### src/rtl/nnue_pkg.sv
// Shared constants for the streaming NNUE activation block.
package nnue_pkg;

    // Activation mode encodings (mode 3 is reserved and falls back to clipped ReLU)
    localparam logic [1:0] ACT_CLIP   = 2'd0;
    localparam logic [1:0] ACT_SQCLIP = 2'd1;
    localparam logic [1:0] ACT_SAT    = 2'd2;

    // Sequencer states
    localparam logic [1:0] IDLE = 2'd0;
    localparam logic [1:0] RUN  = 2'd1;
    localparam logic [1:0] HOLD = 2'd2;

    // Default datapath widths
    localparam int DEF_IN_W  = 16;
    localparam int DEF_OUT_W = 8;
    localparam int DEF_SHIFT = 6;

endpackage

### src/rtl/nnue_act_lane.sv
// Single-element activation: arithmetic shift, then clamp according to mode.
// Purely combinational; the stream block instantiates one per lane.
module nnue_act_lane
    import nnue_pkg::*;
#(
    parameter int IN_W  = DEF_IN_W,
    parameter int OUT_W = DEF_OUT_W,
    parameter int SHIFT = DEF_SHIFT
) (
    input  logic [IN_W-1:0]  x,
    input  logic [1:0]       mode,
    output logic [OUT_W-1:0] y,
    output logic             sat
);

    localparam logic signed [IN_W-1:0] QMAX = IN_W'((1 << (OUT_W - 1)) - 1);
    localparam logic signed [IN_W-1:0] QMIN = ~QMAX;

    logic signed [IN_W-1:0]  w_s;
    logic                    w_hi;
    logic                    w_lo;
    logic [OUT_W-1:0]        w_clip;
    logic [OUT_W-1:0]        w_ssat;
    logic [2*OUT_W-1:0]      w_sq;

    assign w_s  = $signed(x) >>> SHIFT;
    assign w_hi = (w_s > QMAX);
    assign w_lo = (w_s < QMIN);

    // Unsigned clip to [0, QMAX]; negatives go to zero without counting as saturation
    always_comb begin
        if (w_s[IN_W-1])
            w_clip = '0;
        else if (w_hi)
            w_clip = QMAX[OUT_W-1:0];
        else
            w_clip = w_s[OUT_W-1:0];
    end

    // Signed saturate to [QMIN, QMAX]
    always_comb begin
        if (w_hi)
            w_ssat = QMAX[OUT_W-1:0];
        else if (w_lo)
            w_ssat = QMIN[OUT_W-1:0];
        else
            w_ssat = w_s[OUT_W-1:0];
    end

    // Square of the clipped value, renormalised so QMAX^2 lands just below QMAX
    assign w_sq = {{OUT_W{1'b0}}, w_clip} * {{OUT_W{1'b0}}, w_clip};

    // Mode select for output value and saturation flag
    always_comb begin
        case (mode)
            ACT_SQCLIP: begin
                y   = OUT_W'(w_sq >> (OUT_W - 1));
                sat = w_hi;
            end
            ACT_SAT: begin
                y   = w_ssat;
                sat = w_hi | w_lo;
            end
            default: begin
                y   = w_clip;
                sat = w_hi;
            end
        endcase
    end

endmodule

### src/rtl/nnue_act_stream.sv
// Streaming scaled activation between NNUE linear layers.
// Accepts a whole vector, processes LANES elements per beat, then holds the
// result until the consumer takes it.
//
//   state | meaning
//   IDLE  | waiting for an input vector (in_ready high)
//   RUN   | one beat of LANES elements per cycle
//   HOLD  | result valid, waiting for out_ready
module nnue_act_stream
    import nnue_pkg::*;
#(
    parameter int N     = 16,
    parameter int LANES = 4,
    parameter int IN_W  = DEF_IN_W,
    parameter int OUT_W = DEF_OUT_W,
    parameter int SHIFT = DEF_SHIFT
) (
    input  logic                     clk,
    input  logic                     rst_n,
    input  logic [1:0]               mode,
    input  logic                     in_valid,
    output logic                     in_ready,
    input  logic [0:N*IN_W-1]        in_data,
    output logic                     out_valid,
    input  logic                     out_ready,
    output logic [0:N*OUT_W-1]       out_data,
    output logic [$clog2(N+1)-1:0]   sat_count,
    output logic                     busy
);

    localparam int BEATS = N / LANES;
    localparam int BW    = (BEATS > 1) ? $clog2(BEATS) : 1;
    localparam int CW    = $clog2(N + 1);
    localparam logic [BW-1:0] LAST_BEAT = BW'(BEATS - 1);

    if (N % LANES != 0) begin : g_bad_lanes
        $error("nnue_act_stream: N must be a multiple of LANES");
    end

    logic [1:0]            r_state;
    logic [0:N*IN_W-1]     r_buf;
    logic [1:0]            r_mode;
    logic [BW-1:0]         r_beat;
    logic [0:N*OUT_W-1]    r_out;
    logic [CW-1:0]         r_sat;

    logic [IN_W-1:0]       w_x [LANES];
    logic [OUT_W-1:0]      w_y [LANES];
    logic [LANES-1:0]      w_sat;
    logic [CW-1:0]         w_beat_sat;

    for (genvar l = 0; l < LANES; l++) begin : g_lane
        assign w_x[l] = r_buf[(int'(r_beat) * LANES + l) * IN_W +: IN_W];

        nnue_act_lane #(
            .IN_W  (IN_W),
            .OUT_W (OUT_W),
            .SHIFT (SHIFT)
        ) u_lane (
            .x    (w_x[l]),
            .mode (r_mode),
            .y    (w_y[l]),
            .sat  (w_sat[l])
        );
    end

    // Number of lanes that saturated in the current beat
    always_comb begin
        w_beat_sat = '0;
        for (int l = 0; l < LANES; l++)
            w_beat_sat = w_beat_sat + CW'(w_sat[l]);
    end

    // Sequencer, input buffer, output register and saturation counter
    always_ff @(posedge clk or posedge rst_n) begin
        if (rst_n) begin
            r_state <= IDLE;
            r_buf   <= '0;
            r_mode  <= ACT_CLIP;
            r_beat  <= '0;
            r_out   <= '0;
            r_sat   <= '0;
        end else begin
            case (r_state)
                IDLE: begin
                    if (in_valid) begin
                        r_buf   <= in_data;
                        r_mode  <= mode;
                        r_sat   <= '0;
                        r_beat  <= '0;
                        r_state <= RUN;
                    end
                end
                RUN: begin
                    for (int l = 0; l < LANES; l++)
                        r_out[(int'(r_beat) * LANES + l) * OUT_W +: OUT_W] <= w_y[l];
                    r_sat <= r_sat + w_beat_sat;
                    if (r_beat == LAST_BEAT)
                        r_state <= HOLD;
                    else
                        r_beat <= r_beat + BW'(1);
                end
                HOLD: begin
                    if (out_ready)
                        r_state <= IDLE;
                end
                default: r_state <= IDLE;
            endcase
        end
    end

    assign in_ready  = (r_state == IDLE);
    assign out_valid = (r_state == HOLD);
    assign busy      = (r_state == RUN) || (r_state == HOLD);
    assign out_data  = r_out;
    assign sat_count = r_sat;

endmodule

### config.mk
export PLATFORM = asap7
export DESIGN_NAME = nnue_act_stream
export DESIGN_NICKNAME = d
export VERILOG_FILES = /design/src/rtl/nnue_pkg.sv /design/src/rtl/nnue_act_lane.sv /design/src/rtl/nnue_act_stream.sv
export SDC_FILE = /design/constraint.sdc
export NUM_CORES = 1
export LEC_CHECK = 0
export CAP_MARGIN = 5
export CORE_ASPECT_RATIO = 0.6
export CORE_MARGIN = 2
export CORE_UTILIZATION = 45
export CORNER = BC
export DETAILED_ROUTE_END_ITERATION = 10
export DONT_BUFFER_PORTS = 1
export PLACE_DENSITY_LB_ADDON = 0.12
export SYNTH_ARGS = -nofsm -noshare
export SYNTH_HDL_FRONTEND = slang
export SYNTH_SLANG_ARGS = --single-unit
### constraint.sdc
# times in ps, capacitances in fF
create_clock -name clk -period 690 [get_ports clk]
set_input_delay 34.5 -clock clk [delete_from_list [all_inputs] [get_ports clk]]
set_output_delay 34.5 -clock clk [all_outputs]
set_load 2 [all_outputs]
==> results.tsv, run 1 <==
metric	value	unit
TritonCTS Sinks	299	
Total Routing Usage GR	10.4	%
Initial Util	45.7	%
Buf+Inv Stages, Crit Path	1	
post-synthesis sequential area ratio	40.2	%
Clock Latency Late Sink	71	ps
DP HPWL	5530	µm
Crit path depth	19	
sequence of cells on the critical path	BUFx6f -> OA211x2 -> OR4x1 -> AO21x1 -> AND3x1 -> AND2x2 -> XNOR2x2 -> FAx1 -> FAx1 -> XNOR2x2 -> OR2x2 -> OAI21x1 -> OA21x2 -> FAx1 -> XNOR2x2 -> XNOR2x2 -> AOI22x1 -> NAND2x1 -> OA21x2	
Yosys top cell area share	40.2	%
Post-CTS Setup Inserts	0	
CTS Hold Buffers Added	493	
Crit path max-delay family	adder cells	
Synth cell types	44	
Synth Register Bits	299	
Startpoint Class	flip-flop	
WL per Instance	2.56	µm
ant diodes	0	
area delta synth->final	22.1	%
Post-synth top flop	DFFASRHQNx1	
top cells by area, synth	DFFASRHQNx1 40%, OA21x2 11%, NAND2x1 9.6%	
Final Util	55.8	%
final cycle utilization of the critical path	96.9	%
clk root buf	BUFx8	
Vias	22482	
largest area contributor in the netlist	DFFASRHQNx1	
area occupied by multi-input gates	148	µm²
maximum clock rate	1.50	GHz
Crit Path Category	flip-flop to flip-flop	
CTS tree	done	
antenna-violating nets left	0	
area of the die	850	µm²
WL final	7840	µm
Mean Syn Cell Area	0.138	µm²
Initial DRC Count	637	
DRC violations left	0	
number of cells on the worst reg-to-reg path	19	
Rel. slew slack	9.36	%
Placer Congestion	0.574	
crit path DAT	719	ps
Final Hold Viols	0	
synth warn	1	
drt pass-1 iters	4	
core area	618	µm²
commonest non-fill, non-tap cell in the layout	BUFx2	
total of max-cap violations	0	
largest net degree at the start of global routing	98	
hold depth	4	
Die Ht	23.4	µm
Port Buffers	0	
post-CTS sizing	0	
Crit path top cell by count	XNOR2x2	
outcome	completed	
vias in the first global route	19468	
critical path endpoint category	flip-flop	
GR Overflow Total	0	
asr flop ratio synth	100	%
synthesized area	282	µm²
first-pass GRT wire length	11400	µm
fraction of layout cells with a size suffix above 1	45.2	%
Cells after Synth	2049	
Max stage delay cell, worst path	FAx1	
commonest non-fill, non-tap cells in the layout	608 x BUFx2, 309 x NAND2x1, 299 x DFFASRHQNx1, 299 x TIEHIx1, 296 x OA21x2	
Worst Path Max Fanout	49	
RSZ-0062 raised after global routing	false	
slowest cell delay on critical path	81	ps
vias per inst	7.34	
CP required	741	ps
CTS clock-pin slew for the worst setup and hold paths	17	ps
Register Area	113	µm²
skew final	10.2	ps
total CTS buffers	16	
final critical-path required period	669	ps
H-Tree Depth	1	
Die W	36.3	µm
final net count	3180	
Final Setup Violations	0	
worst hold path class	primary input to flip-flop	
IO Pins	398	
filler cell count	3115	
CTS max path bufs	3	
setup TNS	0	ps
row count	71	
Final Max Slew Viols	0	
Worst-Margin Slew	290	ps
==> path summary, 6_finish.rpt <==
kind	from	to	slack (ps)
worst max-delay path	r_beat[1]$_DFFE_PP0P_	out_data[28]$_DFFE_PP0P_	21
max in group asynchronous	rst_n	r_buf[137]$_DFFE_PP0P_	514
min in group asynchronous	rst_n	r_buf[4]$_DFFE_PP0P_	12
worst max register to register	r_beat[1]$_DFFE_PP0P_	out_data[28]$_DFFE_PP0P_	21
worst min register to register	out_data[36]$_DFFE_PP0P_	out_data[36]$_DFFE_PP0P_	48
worst min-delay path	in_data[67]	r_buf[67]$_DFFE_PP0P_	4
==> metal layers <==
layer	vias to the layer above	wire, µm	global-route usage [%]
M1	8072	-	-
M2	12534	2990	26.0
M3	1624	3600	19.3
M4	250	987	3.95
M5	2	264	1.77
M6	0	0	0
M7	-	0	0
==> flip-flops by register name, indices dropped and copies added, names as in the netlist <==
register / flops
r_buf: 160
out_data: 128
sat_count: 5
r_beat: 2
r_mode: 2
r_state: 2
==> per-stage QoR <==
stage	cell area, µm²	instances	setup slack, ps	hold WS, ps
after global placement	294	2431	51.5	30.1
final	345	3065	21.3	4.02
after detailed placement	294	2431	38.6	30.4
after global routing	345	3065	3.82	-0.0800
after floorplan	295	2347	84.5	29.8
after CTS	336	2952	32.0	-12.0
==> synth_stat cells, types with 33 or more instances <==
cell type / count
AND2x2: 132
AND3x1: 40
AO211x2: 33
AO21x1: 147
BUFx2: 110
DFFASRHQNx1: 299
FAx1: 41
INVx1: 245
NAND2x1: 310
NOR2x1: 37
OA211x2: 66
OA21x2: 296
OR2x2: 33
XNOR2x2: 34
==> tightest hold or removal path, stage by stage <==
cell and delay [ps]:
BUFx2 11, BUFx2 12, OA21x2 15, BUFx2 12
==> cell families (layout without fill, tap and decap cells) <==
family                     after synthesis  in the layout  share of synthesized area, %
AOI/OAI and AO/OA                      670            670                          27.0
adders and majority gates               49             49                          3.34
xor gates and xnor gates                55             55                          3.14
DFF                                    299            299                          40.2
and+or+nand+nor                        601            601                          19.0
buffers and inverters                  374            914                          7.40
other                                    1            299                        0.0155
==> layout make-up <==
type / instances / area share (%)
sequential: 299 / 32.9
inverter: 246 / 3.14
clock buffer: 24 / 1.79
tie: 299 / 3.80
tap: 178 / 1.51
multi-input combinational: 1375 / 42.9
clock inverter: 4 / 0.0973
timing repair buffer: 640 / 13.9
Power of run 1 is left out: the tool's default activity adds up to more than one toggle a clock period on the data nets, which glitch-free logic cannot reach.
==> run 2: changes to the inputs <==
--- a/config.mk
+++ b/config.mk
@@ -12,6 +12,7 @@
 export CORNER = BC
 export DETAILED_ROUTE_END_ITERATION = 10
 export DONT_BUFFER_PORTS = 1
+export HOLD_SLACK_MARGIN = 10.0
 export PLACE_DENSITY_LB_ADDON = 0.12
 export SYNTH_ARGS = -nofsm -noshare
 export SYNTH_HDL_FRONTEND = slang
==> run 2 against run 1 <==
Clock-buffer cell count is the same. Sequential cell count did not move. Global-route usage up 0.065 points. First-iteration DRC count is 2.0% lower. Cell count up 3.3%. Cell area rose by 2.1%. Die area stayed put. Maximum frequency down 0.85%. Clock skew decreased by 2.1 ps. Non-clock buffer count rose by 100. Via count is 2.5% higher. Critical endpoint unchanged.
==> results.tsv, run 2 (synthesis results as in run 1) <==
metric	value	unit	change
Initial Util	45.7	%	unchanged
H-Tree Depth	1		unchanged
area of the die	850	µm²	unchanged
Total Routing Usage GR	10.4	%	+0.065 points
maximum clock rate	1.48	GHz	-0.85%
register bank with the most flops	r_buf		
WL per Instance	2.52	µm	-1.4%
post-CTS sizing	0		unchanged
core area	618	µm²	unchanged
DR WL M3	3670	µm	+2.0%
skew final	8.10	ps	-2.12 ps
IO Pins	398		unchanged
vias in the first global route	19541		+0.37%
Final Cell Area	352	µm²	+2.1%
DRC violations left	0		unchanged
Port Buffers	0		unchanged
Final Setup Violations	0		unchanged
setup TNS	0	ps	unchanged
GR Overflow Total	0		unchanged
Rel. slew slack	4.69	%	-4.7 points
commonest non-fill, non-tap cells in the layout	708 x BUFx2, 309 x NAND2x1, 299 x DFFASRHQNx1, 299 x TIEHIx1, 296 x OA21x2		
Final Max Slew Viols	0		unchanged
CTS Hold Buffers Added	493		unchanged
final net count	3280		+3.1%
total of max-cap violations	0		unchanged
first-pass GRT wire length	11400	µm	+0.35%
Initial DRC Count	624		-2.0%
Final Hold Viols	0		unchanged
CTS max path bufs	3		unchanged
commonest non-fill, non-tap cell in the layout	BUFx2		
Vias	23038		+2.5%
drt pass-1 iters	4		unchanged
Post-CTS Setup Inserts	0		unchanged
WL final	7980	µm	+1.8%
Worst-Margin Slew	305	ps	+14.9 ps
area delta synth->final	24.7	%	
final cycle utilization of the critical path	97.7	%	+0.83 points
critical path endpoint category	flip-flop		
Placer Congestion	0.574		unchanged
antenna-violating nets left	0		unchanged
row count	71		unchanged
Die W	36.3	µm	unchanged
clk root buf	BUFx8		
M4 Routed Length	1000	µm	+1.3%
CP required	740	ps	about the same
Die Ht	23.4	µm	unchanged
worst hold path class	primary input to flip-flop		
Non-Filler Instances	3165		+3.3%
Crit Path Category	flip-flop to flip-flop		
Largest register FFs	160		unchanged
vias per inst	7.28		-0.76%
RSZ-0062 raised after global routing	false		
placed instance area	294	µm²	unchanged
largest net degree at the start of global routing	98		unchanged
Startpoint Class	flip-flop		
TritonCTS Sinks	299		unchanged
CTS tree	done		
final critical-path required period	674	ps	+5.73 ps
fraction of layout cells with a size suffix above 1	47.0	%	+1.8 points
crit path DAT	725	ps	+6 ps
DP HPWL	5530	µm	unchanged
Inst Count DP	2431		unchanged
CTS clock-pin slew for the worst setup and hold paths	18	ps	+2 ps
Worst Path Max Fanout	49		unchanged
outcome	completed		
total CTS buffers	16		unchanged
Clock Latency Late Sink	69	ps	-2 ps
ant diodes	0		unchanged
wl on M2	3030	µm	+1.3%
run 2: changes by cell type in the layout (fill, tap and decap cells not counted), sizes merged:
| cell | previous run | this run |
|---|---|---|
| BUF | 664 | 764 |
run 2: layout make-up:
cell class / instances / area, µm²
fillers: 3089 / 266
multi-input cells: 1375 / 148
flip-flops and latches: 299 / 113
repair buffers: 740 / 55.0
tie cells: 299 / 13.1
inverters: 246 / 10.8
clock buffers: 24 / 6.15
well taps: 178 / 5.19
clock inverters: 4 / 0.335
run 2: layer usage:
layer / GRT usage [%] / up-vias
M1: - / 8272
M3: 19.6 / 1741
M6: 0 / 0
M5: 1.66 / 2
M7: 0.00651 / -
M4: 3.97 / 267
M2: 26.1 / 12756
run 2: metrics by stage:
step	hold slack [ps]	setup slack, ps	utilization [%]
final	13.9	15.6	56.9
after global routing	10.1	3.97	56.9
after CTS	-13.2	32.0	54.4
after detailed placement	30.4	38.6	47.6
after global placement	30.1	51.5	47.6
after floorplan	29.8	84.5	-
run 2: path summary, 6_finish.rpt:
path / startpoint / to / slack, ps / depth (start not counted)
min in group asynchronous: rst_n / r_buf[7]$_DFFE_PP0P_ / 25 / 6
min: in_data[132] / r_buf[132]$_DFFE_PP0P_ / 14 / 5
max in group asynchronous: rst_n / r_buf[133]$_DFFE_PP0P_ / 509 / 7
max: r_beat[1]$_DFFE_PP0P_ / out_data[28]$_DFFE_PP0P_ / 16 / 19
min reg2reg: out_data[100]$_DFFE_PP0P_ / out_data[100]$_DFFE_PP0P_ / 48 / 2
max reg2reg: r_beat[1]$_DFFE_PP0P_ / out_data[28]$_DFFE_PP0P_ / 16 / 19
run 2: critical path, cell delays in order, from the launching register on:
cell         delay, ps
DFFASRHQNx1         47
BUFx6f              27
OA211x2             54
OR4x1               51
AO21x1              35
AND3x1              25
AND2x2              22
XNOR2x2             21
FAx1                82
FAx1                73
XNOR2x2             31
OR2x2               17
OAI21x1              9
OA21x2              20
FAx1                19
XNOR2x2             30
XNOR2x2             21
AOI22x1             16
NAND2x1             16
OA21x2              17
Power of run 2 is left out for the same reason.
==> run 3: changes to the inputs <==
--- a/config.mk
+++ b/config.mk
@@ -14,6 +14,7 @@
 export DONT_BUFFER_PORTS = 1
 export HOLD_SLACK_MARGIN = 10.0
 export PLACE_DENSITY_LB_ADDON = 0.12
+export SETUP_SLACK_MARGIN = 50.0
 export SYNTH_ARGS = -nofsm -noshare
 export SYNTH_HDL_FRONTEND = slang
 export SYNTH_SLANG_ARGS = --single-unit
==> run 3 against run 2 <==
Die area did not move. Maximum frequency rose by 7.5%. Cell area rose by 0.39%. Via count rose by 0.69%.
==> results.tsv, run 3 (synthesis results as in run 1) <==
metric	value	unit	change
outcome	completed		
Startpoint Class	flip-flop		
CTS max path bufs	3		unchanged
IO Pins	398		unchanged
area of the die	850	µm²	unchanged
Die Ht	23.4	µm	unchanged
ant diodes	0		unchanged
fraction of layout cells with a size suffix above 1	47.4	%	+0.40 points
final cycle utilization of the critical path	91.0	%	-6.8 points
Crit Path Category	flip-flop to flip-flop		
clk root buf	BUFx8		
final net count	3293		+0.40%
Final Max Slew Viols	0		unchanged
first-pass GRT wire length	11400	µm	about the same
core area	618	µm²	unchanged
Rel. slew slack	5.79	%	+1.1 points
Initial DRC Count	609		-2.4%
setup TNS	0	ps	unchanged
Non-Filler Instances	3178		+0.41%
number of cells on the worst reg-to-reg path	20		+1
commonest non-fill, non-tap cells in the layout	708 x BUFx2, 308 x NAND2x1, 299 x DFFASRHQNx1, 299 x TIEHIx1, 296 x OA21x2		
row count	71		unchanged
hold depth	5		unchanged
Endpoint, Worst Hold	r_buf[132]$_DFFE_PP0P_		
WL per Instance	2.52	µm	-0.12%
RSZ-0062 raised after global routing	false		
Final Util	57.2	%	+0.22 points
Worst-Margin Slew	301	ps	-3.52 ps
largest net degree at the start of global routing	98		unchanged
CTS clock-pin slew for the worst setup and hold paths	17	ps	about the same
FF-to-FF End	out_data[60]$_DFFE_PP0P_		
Crit Reg-Reg Startpoint	r_beat[1]$_DFFE_PP0P_		
wl on M2	3020	µm	-0.26%
total CTS buffers	16		unchanged
area delta synth->final	25.2	%	
vias per inst	7.30		+0.27%
DP HPWL	5530	µm	unchanged
critical path endpoint category	flip-flop		
R2R setup slack	62	ps	+47 ps
commonest non-fill, non-tap cell in the layout	BUFx2		
maximum clock rate	1.59	GHz	+7.5%
H-Tree Depth	1		unchanged
Clock Latency Late Sink	69	ps	about the same
M4 Routed Length	1010	µm	+0.60%
Hold Path Origin	in_data[132]		
Placer Congestion	0.574		unchanged
crit path DAT	679	ps	-46 ps
drt pass-1 iters	6		+2
CP required	741	ps	about the same
Port Buffers	0		unchanged
skew final	7.64	ps	-0.468 ps
Inst Count DP	2431		unchanged
worst hold path class	primary input to flip-flop		
Final Setup Violations	0		unchanged
DR WL M3	3710	µm	+1.0%
DRC violations left	0		unchanged
vias in the first global route	19655		+0.58%
Worst Path Max Fanout	49		unchanged
final critical-path required period	628	ps	-46.9 ps
Die W	36.3	µm	unchanged
antenna-violating nets left	0		unchanged
GR Overflow Total	0		unchanged
TritonCTS Sinks	299		unchanged
Final Hold Viols	0		unchanged
WL final	8000	µm	+0.29%
CTS tree	done		
Vias	23196		+0.69%
total of max-cap violations	0		unchanged
Total Routing Usage GR	10.4	%	about the same
WHS	14.3	ps	+0.362 ps
Largest register FFs	160		unchanged
Initial Util	45.7	%	unchanged
register bank with the most flops	r_buf		
-- run 3: area by class of cell --
type,instances,area [µm²]
timing repair buffer,753,56.2
multi-input combinational,1375,148
clock inverter,4,0.335
tap,178,5.19
clock buffer,24,6.15
sequential,299,113
fill,3083,265
inverter,246,10.8
tie,299,13.1
-- run 3: timing repair --
item,in CTS,in global routing
hold buffers,495,211
gates resized for setup,0,8
pin swaps,4,8
endpoints found under the hold margin,218,105
endpoints found under the setup margin,16,28
setup buffers,5,8
-- run 3: how the worst max path moves through the flow --
stage | cells after the start | startpoint | endpoint | slack (ps)
global placement | 22 | r_beat[1]$_DFFE_PP0P_ | out_data[11]$_DFFE_PP0P_ | 52
finish | 20 | r_beat[1]$_DFFE_PP0P_ | out_data[60]$_DFFE_PP0P_ | 62
global route | 20 | r_beat[1]$_DFFE_PP0P_ | out_data[60]$_DFFE_PP0P_ | 52
detailed placement | 19 | r_beat[1]$_DFFE_PP0P_ | out_data[60]$_DFFE_PP0P_ | 39
floorplan | 1 | rst_n | out_data[0]$_DFFE_PP0P_ | 84
CTS | 22 | r_beat[1]$_DFFE_PP0P_ | out_data[3]$_DFFE_PP0P_ | 50
-- run 3: metal layers --
metal | GRT usage (%) | part of all wire (%) | vias to the layer above
M1 | - | - | 8299
M2 | 26.1 | 38 | 12840
M3 | 19.5 | 46 | 1797
M4 | 3.97 | 13 | 254
M5 | 1.72 | 3.2 | 6
M6 | 0 | 0.075 | 0
M7 | 0.00651 | 0 | -
-- run 3: worst max-delay path, cell delays in order, from the launching register on --
cell and delay [ps]:
DFFASRHQNx1 50, BUFx6f 28, OA211x2 51, OR4x2 45, AO21x1 32, AND3x1 25, AND2x2 22, XNOR2x2 24
FAx1 48, FAx1 54, BUFx3 20, XNOR2x2 22, OR2x2 17, OAI21x1 9, OA21x2 19, FAx1 19
XNOR2x2 30, XNOR2x2 21, AOI22x1 16, NAND2x1 16, OA21x2 18
-- run 3: metrics by stage --
stage	area, µm²	setup slack [ps]
finish	353	62.4
global route	353	52.3
CTS	337	50.3
detailed placement	294	38.6
global placement	294	51.5
floorplan	295	84.5
Power of run 3 is left out for the same reason.
